[src/rtl/wb_commit_queue.sv]
// Dual-issue in-order writeback buffer feeding the Register_file write ports.
// Retires up to two entries per cycle. When a commit pair writes the same rd,
// port 1 is suppressed so the younger result is the one that lands.
module wb_commit_queue #(
  parameter int unsigned DEPTH = 8,
  parameter int unsigned PTR_W = 3
) (
  input  logic        clk,
  input  logic        rst_n,
  input  logic        flush,
  input  logic        hold,
  input  logic        in_valid_a,
  input  logic [4:0]  in_rd_a,
  input  logic [31:0] in_data_a,
  input  logic [3:0]  in_we_a,
  input  logic        in_valid_b,
  input  logic [4:0]  in_rd_b,
  input  logic [31:0] in_data_b,
  input  logic [3:0]  in_we_b,
  output logic        in_ready,
  output logic [4:0]  rd1,
  output logic [31:0] wb_data1,
  output logic [3:0]  wb_we1,
  output logic [4:0]  rd2,
  output logic [31:0] wb_data2,
  output logic [3:0]  wb_we2,
  output logic [PTR_W:0] count,
  output logic        empty,
  output logic        overflow
);

  localparam int unsigned CNT_W  = PTR_W + 1;
  localparam logic [3:0]  WE_REG = 4'd2;

  logic [4:0]  rd_q   [DEPTH];
  logic [31:0] data_q [DEPTH];
  logic [3:0]  we_q   [DEPTH];

  logic [PTR_W-1:0] head, tail, head_p1, tail_p1;
  logic [1:0]       push_cnt, pop_cnt;
  logic             drop;
  logic             collide;
  logic [CNT_W-1:0] count_next;

  assign head_p1 = head + PTR_W'(1);
  assign tail_p1 = tail + PTR_W'(1);

  // Push/pop amounts, drop detection and same-rd pair detection
  always_comb begin
    push_cnt   = 2'd0;
    pop_cnt    = 2'd0;
    drop       = 1'b0;
    collide    = 1'b0;
    count_next = count;
    if (!flush) begin
      if (in_ready) begin
        push_cnt = 2'(in_valid_a) + 2'(in_valid_b);
      end else begin
        drop = in_valid_a | in_valid_b;
      end
      if (!hold) begin
        pop_cnt = (count >= CNT_W'(2)) ? 2'd2 : 2'(count);
      end
    end
    collide = (pop_cnt == 2'd2) && (we_q[head] == WE_REG) &&
              (we_q[head_p1] == WE_REG) && (rd_q[head] == rd_q[head_p1]);
    count_next = count + CNT_W'(push_cnt) - CNT_W'(pop_cnt);
  end

  // Entry storage; a lone valid input always goes to tail
  always_ff @(posedge clk) begin
    if (push_cnt != 2'd0) begin
      rd_q[tail]   <= in_valid_a ? in_rd_a   : in_rd_b;
      data_q[tail] <= in_valid_a ? in_data_a : in_data_b;
      we_q[tail]   <= in_valid_a ? in_we_a   : in_we_b;
    end
    if (push_cnt == 2'd2) begin
      rd_q[tail_p1]   <= in_rd_b;
      data_q[tail_p1] <= in_data_b;
      we_q[tail_p1]   <= in_we_b;
    end
  end

  // Pointers, occupancy flags and registered write-port outputs
  always_ff @(posedge clk) begin
    if (!rst_n) begin
      head     <= '0;
      tail     <= '0;
      count    <= '0;
      in_ready <= 1'b1;
      empty    <= 1'b1;
      overflow <= 1'b0;
      rd1      <= '0;
      wb_data1 <= '0;
      wb_we1   <= 4'd0;
      rd2      <= '0;
      wb_data2 <= '0;
      wb_we2   <= 4'd0;
    end else if (flush) begin
      head     <= '0;
      tail     <= '0;
      count    <= '0;
      in_ready <= 1'b1;
      empty    <= 1'b1;
      wb_we1   <= 4'd0;
      wb_we2   <= 4'd0;
    end else begin
      head     <= head + PTR_W'(pop_cnt);
      tail     <= tail + PTR_W'(push_cnt);
      count    <= count_next;
      in_ready <= (count_next <= CNT_W'(DEPTH - 2));
      empty    <= (count_next == '0);
      if (drop) begin
        overflow <= 1'b1;
      end
      if (pop_cnt != 2'd0) begin
        rd1      <= rd_q[head];
        wb_data1 <= data_q[head];
        wb_we1   <= collide ? 4'd0 : we_q[head];
      end else begin
        wb_we1   <= 4'd0;
      end
      if (pop_cnt == 2'd2) begin
        rd2      <= rd_q[head_p1];
        wb_data2 <= data_q[head_p1];
        wb_we2   <= we_q[head_p1];
      end else begin
        wb_we2   <= 4'd0;
      end
    end
  end

endmodule

[config.mk]
export PLATFORM = asap7
export DESIGN_NAME = wb_commit_queue
export DESIGN_NICKNAME = d
export VERILOG_FILES = /design/src/rtl/wb_commit_queue.sv
export SDC_FILE = /design/constraint.sdc
export NUM_CORES = 1
export LEC_CHECK = 0
export BUFFER_PORTS_ARGS = -buffer_cell BUFx3_ASAP7_75t_R
export CAP_MARGIN = 0
export CORE_MARGIN = 0.5
export CORE_UTILIZATION = 66
export CORNER = TC
export CTS_CLUSTER_DIAMETER = 15
export DETAILED_ROUTE_END_ITERATION = 7
export GPL_TIMING_DRIVEN = 1
export PLACE_DENSITY = 0.91
export SETUP_SLACK_MARGIN = 5.0
export SKIP_CTS_REPAIR_TIMING = 1
export SLEW_MARGIN = 20
export SYNTH_ARGS = -nofsm -noshare
export SYNTH_HDL_FRONTEND = slang
export SYNTH_SLANG_ARGS = --single-unit
[constraint.sdc]
# times in ps, capacitances in fF
create_clock -name clk -period 620 [get_ports clk]
set_input_delay 124 -clock clk [delete_from_list [all_inputs] [get_ports clk]]
set_output_delay 124 -clock clk [all_outputs]
set_load 1 [all_outputs]
==> impl_metrics.py, run 1 <==
metrics = {
    "sta": {
        "fin_skew_ps": 9.40,
        "drv_slew": 0,
        "holdWs_ps": 56.3,
        "finalHoldViolations": 0,
        "rsz0062_at_grt": "false",
        "fmax_mhz": 2010,
        "setup_violations": 0,
        "fin_crit_ps": 497,
        "relSlewSlack_pct": 17.3,
        "tns_ps": 0,
        "tightest_slew_ps": 265,
        "finalCritPeriodShare_pct": 80.2,
    },
    "clocking": {
        "cts_tree": "built",
        "htree_num_levels": 1,
        "clockBufferDepth": 3,
        "insertion_delay_ps": 96,
        "cts-root-buf": "BUFx8",
        "clk_pin_slew_ps": 18,
        "cts_sinks": 423,
        "cts_inserted_buffers": 23,
    },
    "detailed_routing": {
        "drt_iter0_markers": 1268,
        "drc_errors": 0,
        "wl_m3_um": 4840,
        "vias": 29400,
        "wirelength_um": 10000,
        "drtAntennaViolNets": 0,
        "wl_m4_um": 2230,
        "dr.pass1.iters": 5,
        "vias_per_cell": 9.94,
        "wl_m2_um": 2630,
        "wl_per_cell_um": 3.39,
    },
    "setup_path": {
        "cp-end-kind": "flop",
        "startpoint_type": "flop",
        "worst-endpoint-arrival_ps": 584,
        "cp.required_ps": 707,
        "startpoint": "tail[1]",
        "path_class": "reg -> reg",
        "worstPathMaxFanout": 20,
        "r2r-start": "tail[1]",
    },
    "global_route": {
        "grt_pass1_vias": 25600,
        "grt_overflow": 0,
        "grt_pass1_wl_um": 14600,
        "grt_use_m4_pct": 6.57,
        "gr-usage-m2_pct": 44.6,
        "m3_usage_pct": 41.9,
        "grt_usage_pct": 20.0,
        "busiest_layer": "M2",
        "grt_max_degree": 168,
    },
    "cells_and_area": {
        "fin_area_sq_um": 365,
        "syn_to_final_growth_pct": 4.09,
        "nets": 2868,
        "drive_above_1_share_pct": 31.3,
        "n_antenna_cell": 0,
    },
    "flow_run": {
        "drv_cap": 0,
    },
    "placement": {
        "dpl_cell_area_sq_um": 355,
        "dpl.hpwl_um": 5800,
        "io_buffers": 176,
        "gp_congestion": 0.624,
    },
    "floorplan": {
        "initial_core_util_pct": 66.4,
        "fp.dieH_um": 24.1,
        "dieArea_sq_um": 578,
        "rows": 85,
        "core-area_sq_um": 528,
        "io_pins": 177,
        "die_w_um": 24.1,
    },
    "synthesis": {
        "syn_area_sq_um": 351,
        "synthCells": 2786,
        "synth_warnings": 1,
        "avgSynthCellArea_sq_um": 0.126,
        "synth_nets": 2878,
        "synth.yosys.seq_area_share_pct": 35.2,
        "synth.distinct_cells": 39,
        "ys_ff_latch": 423,
    },
    "power": {
        "ir_worst_vdd_mv": 2.65,
        "p_per_area_mw_per_mm2": 6650,
        "p_leak_nw": 346,
    },
    "worst_hold_path": {
        "hp-class": "in -> reg",
        "min_from": "in_we_b[0]",
    },
    "outcome": {
        "outcome": "completed",
    },
}
final timing paths:
path,end,slack [ps],cells past startpoint
max,rd_q[2][0],123,6
min,we_q[2][0],56,2
max reg2reg,rd_q[2][0],123,6
min reg2reg,we_q[7][3],65,2
routing by layer:
metal	vias to the layer above	part of all wire, %
M5	14	3.3
M1	10000	-
M2	15000	26
M3	3900	48
M7	-	0
M6	0	0.10
M4	450	22
per-stage QoR:
stage,instances,worst slack (ps),power [W],util (%)
floorplan,2786,145,0.00174,-
global placement,2918,104,0.00183,67.3
detailed placement,2918,96.7,0.00184,67.3
finish,2962,123,0.00243,69.1
CTS,2959,147,0.00241,69.1
global route,2962,125,0.00247,69.1
synth_stat cells, drive strengths merged:
library cell	instances	area (sq um)
AND2	90	7.93
AND3	80	7.04
AND4	10	1.04
AO21	302	26.4
AO211	3	0.700
AO22	3	0.394
AO221	239	34.8
AOI21	4	0.467
AOI211	23	4.02
AOI22	2	0.292
AOI221	1	0.204
BUF	271	21.9
DFFHQN	423	123
FA	4	0.816
INV	265	11.6
NAND2	196	17.2
NOR2	228	19.9
NOR3	2	0.321
OA21	73	7.45
OA211	360	42.0
OA22	31	4.52
OA222	9	1.57
OAI21	39	4.55
OAI22	3	0.437
OR2	11	0.962
OR3	100	8.75
OR4	4	0.408
OR5	2	0.233
XNOR2	7	1.12
XOR2	1	0.160
cell usage in the layout (no fill, tap or decap), types with 4 or more instances in the layout:
cell	netlist	layout
AOI211x1	23	23
INVx1	263	260
AND4x1	9	9
OA222x2	9	9
FAx1	4	4
AND2x2	89	89
OA211x2	360	360
AOI21x1	4	4
BUFx10	0	4
OR2x2	11	11
AND3x1	77	77
DFFHQNx1	423	420
BUFx3	31	221
OAI21x1	39	39
BUFx4f	4	5
NOR2x1	228	228
OA22x2	31	31
OA21x2	73	73
OR3x1	100	100
BUFx16f	0	20
OR4x1	4	4
AO221x1	239	239
AO21x1	302	302
XNOR2x2	7	7
NAND2x1	195	195
BUFx6f	21	13
INVx3	1	6
registers in the layout, summed over array words and instances, names as in the netlist, 3 cells and up:
name / count
data_q: 256
rd_q: 40
wb_data1: 32
wb_data2: 32
we_q: 32
rd1: 5
rd2: 5
count: 4
wb_we1: 4
wb_we2: 4
head: 3
tail: 3
layout make-up:
| class | instances | area, sq um |
|---|---|---|
| timing repair buffer | 236 | 21.6 |
| clock buffer | 35 | 9.03 |
| clock inverter | 6 | 0.496 |
| fill | 2529 | 163 |
| inverter | 265 | 11.7 |
| tap | 170 | 4.96 |
| multi-input combinational | 1827 | 194 |
| sequential | 423 | 123 |
report_power, final:
| group | internal, W | switching (W) |
|---|---|---|
| registers | 0.00104 | 0.000103 |
| logic | 0.000380 | 0.000301 |
| clock network | 0.000307 | 0.000291 |
| total | 0.00173 | 0.000695 |
worst max-delay path: stages (launching register included):
cell,delay [ps]
DFFHQNx1,80
INVx1,49
AND3x1,97
NAND2x1,120
NAND2x1,80
NOR2x1,22
AO221x1,35
cell families (layout without fill, tap and decap cells):
| group | after synthesis | after routing | synth area share (%) |
|---|---|---|---|
| xor gates and xnor gates | 8 | 8 | 0.366 |
| AOI/OAI and AO/OA | 1092 | 1092 | 36.5 |
| adders and majority gates | 4 | 4 | 0.233 |
| buffers and inverters | 536 | 542 | 9.57 |
| DFF | 423 | 423 | 35.2 |
| and+or+nand+nor | 723 | 723 | 18.2 |
(Power assumes the default switching activity.)
==> inputs of run 2 (changes only) <==
Settings changed: CORE_UTILIZATION 66 to 61, PLACE_DENSITY 0.91 to 0.85.
Clock period 620 ps to 490 ps, I/O delays scaled along.
==> impl_metrics.py, run 2 (same netlist as run 1, synthesis figures left out) <==
metrics = {
    "outcome": {
        "violations": "slew limit",
        "outcome": "complete, but fails checks",
    },
    "detailed_routing": {
        "drt_iter0_markers": 1243,
        "vias": 29500,
        "dr.pass1.iters": 5,
        "wl_per_cell_um": 3.44,
        "drc_errors": 0,
        "vias_per_cell": 9.86,
        "wirelength_um": 10300,
        "drtAntennaViolNets": 0,
    },
    "sta": {
        "rsz0062_at_grt": "false",
        "setup_violations": 0,
        "layout_setup_ws_ps": 7.90,
        "finalHoldViolations": 0,
        "fin_skew_ps": 9.10,
        "relSlewSlack_pct": -26.8,
        "finalCritPeriodShare_pct": 98.4,
        "fmax_mhz": 2070,
        "fin_crit_ps": 482,
        "tns_ps": 0,
        "drv_slew": 33,
        "tightest_slew_ps": 406,
    },
    "clocking": {
        "cts_sinks": 423,
        "cts_tree": "built",
        "htree_num_levels": 1,
        "cts_inserted_buffers": 24,
        "cts-root-buf": "BUFx8",
        "insertion_delay_ps": 98,
        "clk_pin_slew_ps": 21,
        "clockBufferDepth": 3,
    },
    "cells_and_area": {
        "reg.largest.list": "data_q x256, rd_q x40",
        "largest_reg_flops": 256,
        "instances_no_fill": 2990,
        "mostFrequentLayoutCells": "DFFHQNx1 (420), OA211x2 (360), AO21x1 (302), INVx1 (260), AO221x1 (239)",
        "final_common_cell": "DFFHQNx1",
        "syn_to_final_growth_pct": 5.21,
        "fin_area_sq_um": 369,
        "largest_register": "data_q",
        "nets": 2888,
        "drive_above_1_share_pct": 31.9,
        "n_antenna_cell": 0,
    },
    "setup_path": {
        "cp.required_ps": 574,
        "startpoint_type": "flop",
        "reg2reg_depth": 8,
        "worstPathMaxFanout": 89,
        "cp-end-kind": "flop",
        "crit_chain": "BUFx6f > BUFx6f > NAND2x1 > BUFx3 > OA22x2 > OA211x2 > OAI21x1 > OA211x2",
        "worst-endpoint-arrival_ps": 567,
        "slowest_stage": "DFFHQNx3",
        "cp_slowest_stage_delay_ps": 82,
        "path_class": "reg -> reg",
    },
    "power": {
        "switching_share_pct": 28.0,
        "seqPwrFrac_pct": 46.0,
        "ir_worst_vdd_mv": 4.33,
        "power_frac_clock_pct": 26.6,
        "p_sw_w": 0.000884,
        "p_leak_nw": 354,
        "p_per_area_mw_per_mm2": 8550,
        "p_comb_share_pct": 27.4,
        "p_int_w": 0.00227,
    },
    "floorplan": {
        "io_pins": 177,
        "die_w_um": 25.0,
        "dieArea_sq_um": 624,
        "fp.dieH_um": 25.0,
        "rows": 88,
        "core-area_sq_um": 568,
        "initial_core_util_pct": 61.7,
    },
    "placement": {
        "dpl_cell_area_sq_um": 357,
        "io_buffers": 176,
        "gp_congestion": 0.598,
        "dp_slack_ps": 24.5,
        "numPlacedInstances": 2945,
        "dpl.hpwl_um": 6030,
    },
    "global_route": {
        "grt_max_degree": 149,
        "grt_usage_pct": 19.2,
        "grt_pass1_vias": 25700,
        "grt_pass1_wl_um": 14800,
        "grt_overflow": 0,
    },
    "worst_hold_path": {
        "whs_path_depth": 2,
        "hp-class": "in -> reg",
    },
    "flow_run": {
        "drv_cap": 0,
    },
}
==> run 2: cell types whose count changed in the layout (fill, tap and decap cells not counted), moves of 2 or more <==
cell,before,now
BUFx3,221,236
BUFx24,2,6
BUFx16f,20,22
INVx5,2,0
BUFx6f,13,16
==> run 2: cell type report <==
cell class                      count  area (sq um)
Clock buffer                       39          10.7
Clock inverter                      5         0.365
Fill cell                        2786           199
Inverter                          265          11.7
Multi-Input combinational cell   1827           194
Sequential cell                   423           123
Tap cell                          176          5.13
Timing Repair Buffer              255          23.8
==> run 2: power groups by stage <==
stage	registers, W	clock network, W	logic [W]
after floorplan	0.00147	0	0.000730
after global placement	0.00148	0	0.000832
after detailed placement	0.00149	0	0.000845
after CTS	0.00145	0.000830	0.000849
after global routing	0.00146	0.000859	0.000894
final	0.00145	0.000840	0.000866
==> run 2: worst paths after layout <==
check                                      to  slack, ps           from
worst max-delay path              wb_data2[4]          8        head[1]
worst min-delay path            data_q[2][16]         27  in_data_b[16]
worst max register to register    wb_data2[4]          8        head[1]
worst min register to register     we_q[7][3]         66     we_q[7][3]
==> run 2: stage by stage <==
stage	hold slack, ps	util, %	total power, W
2_1_floorplan	63.3	-	0.00220
3_3_place_gp	64.7	62.9	0.00231
3_5_place_dp	64.8	62.9	0.00233
4_1_cts	25.9	64.8	0.00313
5_1_grt	25.7	64.9	0.00321
6_report	26.6	64.9	0.00316
==> run 2: layer usage <==
layer  vias to the layer above  global-route usage [%]  wire (um)
M1                       10100                       -          -
M2                       15200                    41.9       2730
M3                        3670                    40.0       4930
M4                         489                    7.21       2220
M5                          18                    4.06        386
M6                           0                       0         15
M7                           -                       0          0
==> run 2: critical path: cells and delay by family, from the launching register on <==
family                 cells  cell delay, ps
and+or+nand+nor            1              23
DFF                        1              82
buffers and inverters      3             165
AOI/OAI and AO/OA          4             135
==> inputs of run 3 (changes only) <==
Settings changed: CORE_UTILIZATION 61 to 56, PLACE_DENSITY 0.85 to 0.82.
Clock period 490 ps to 390 ps, I/O delays scaled along.
==> impl_metrics.py, run 3 (same netlist as run 1, synthesis figures left out) <==
metrics = {
    "detailed_routing": {
        "wirelength_um": 10700,
        "drt_iter0_markers": 1445,
        "drc_errors": 0,
        "vias_per_cell": 9.72,
        "drtAntennaViolNets": 0,
        "dr.pass1.iters": 5,
        "wl_per_cell_um": 3.49,
        "vias": 29900,
    },
    "clocking": {
        "insertion_delay_ps": 98,
        "clk_pin_slew_ps": 20,
        "cts_tree": "built",
        "cts_sinks": 423,
        "cts-root-buf": "BUFx8",
        "clockBufferDepth": 3,
        "htree_num_levels": 1,
        "cts_inserted_buffers": 23,
    },
    "cells_and_area": {
        "final_common_cell": "DFFHQNx1",
        "reg.largest.list": "data_q x256, rd_q x40",
        "mostFrequentLayoutCells": "DFFHQNx1 (420), OA211x2 (360), AO21x1 (302), BUFx3 (285), INVx1 (260)",
        "nFillCells": 3084,
        "largest_register": "data_q",
        "drive_above_1_share_pct": 33.9,
        "largest_reg_flops": 256,
        "n_antenna_cell": 0,
        "nets": 2972,
        "fin_area_sq_um": 376,
        "syn_to_final_growth_pct": 7.35,
        "instances_no_fill": 3079,
    },
    "placement": {
        "io_buffers": 176,
        "dpl_cell_area_sq_um": 367,
        "dp_slack_ps": -17.3,
        "numPlacedInstances": 3037,
        "dpl.hpwl_um": 6640,
        "gp_congestion": 0.624,
    },
    "setup_path": {
        "reg2reg_depth": 8,
        "startpoint": "head[1]",
        "r2r-start": "head[1]",
        "r2r_end": "wb_data2[12]",
        "path_class": "reg -> reg",
        "cp-end-kind": "flop",
        "worstPathMaxFanout": 31,
        "regToRegSetupSlack_ps": 10,
        "cp.required_ps": 468,
        "worst-endpoint-arrival_ps": 457,
        "startpoint_type": "flop",
        "cp-endpoint": "wb_data2[12]",
    },
    "global_route": {
        "grt_overflow": 0,
        "grt_max_degree": 103,
        "grt_pass1_wl_um": 15400,
        "grt_usage_pct": 18.4,
        "grt_pass1_vias": 26100,
    },
    "sta": {
        "tns_ps": 0,
        "finalCritPeriodShare_pct": 97.4,
        "fin_crit_ps": 380,
        "fin_skew_ps": 11.2,
        "layout_setup_ws_ps": 10.2,
        "relSlewSlack_pct": 30.7,
        "tightest_slew_ps": 222,
        "setup_violations": 0,
        "finalHoldViolations": 0,
        "drv_slew": 0,
        "fmax_mhz": 2630,
        "rsz0062_at_grt": "false",
    },
    "floorplan": {
        "rows": 92,
        "dieArea_sq_um": 677,
        "die_w_um": 26.0,
        "core-area_sq_um": 620,
        "fp.dieH_um": 26.0,
        "initial_core_util_pct": 56.6,
        "io_pins": 177,
    },
    "power": {
        "ir_worst_vdd_mv": 5.00,
        "total_power_w": 0.00386,
        "p_per_area_mw_per_mm2": 10200,
        "p_leak_nw": 368,
    },
    "outcome": {
        "outcome": "completed",
    },
    "worst_hold_path": {
        "hp-class": "in -> reg",
    },
    "flow_run": {
        "drv_cap": 0,
    },
}
run 3: cell count changes in the layout (fill, tap and decap cells not counted), sizes merged:
| cell | previous run | this run |
|---|---|---|
| CKINVDC | 0 | 1 |
| BUF | 294 | 374 |
run 3: layout make-up:
| type | count | area (sq um) | area share, % |
|---|---|---|---|
| clock inverter | 6 | 0.685 | 0.182 |
| clock buffer | 34 | 8.18 | 2.17 |
| tap | 184 | 5.37 | 1.43 |
| timing repair buffer | 340 | 33.2 | 8.83 |
| multi-input combinational | 1827 | 194 | 51.5 |
| inverter | 265 | 11.7 | 3.11 |
| sequential | 423 | 123 | 32.8 |
run 3: worst max-delay path, cell delays in order, from the launching register on:
cell and delay [ps]:
DFFHQNx3 88, INVx2 21, BUFx6f 31, BUFx3 37, NAND2x1 19, BUFx3 57
OA211x2 54, OAI21x1 14, OA211x2 30
run 3: power by group:
| part | switching [W] | internal, W | total [W] |
|---|---|---|---|
| registers | 0.000162 | 0.00166 | 0.00182 |
| logic | 0.000506 | 0.000633 | 0.00114 |
| clock network | 0.000459 | 0.000437 | 0.000896 |
run 3: per-layer routing:
metal,up-vias,track usage [%],wire [um]
M1,10300,-,-
M2,15400,40.5,2940
M3,3712,37.7,5100
M4,498,6.93,2250
M5,23,4.30,414
M6,5,0,17
M7,-,0.0579,7
run 3: per-stage QoR:
step / hold WS [ps] / utilization, %
final: 9.06 / 60.8
after global routing: 7.83 / 60.8
after CTS: 6.60 / 60.7
after detailed placement: 64.9 / 59.3
after global placement: 64.7 / 59.3
after floorplan: 63.3 / -
run 3: worst min-delay path by stage:
stage	start	endpoint	slack [ps]	cells after the start
after floorplan	we_q[7][3]	we_q[7][3]	63	2
after global placement	data_q[3][0]	data_q[3][0]	65	2
after detailed placement	data_q[3][14]	data_q[3][14]	65	2
after CTS	in_we_b[1]	we_q[2][1]	7	2
after global routing	in_we_b[1]	we_q[2][1]	8	2
final	in_we_b[1]	we_q[2][1]	9	2
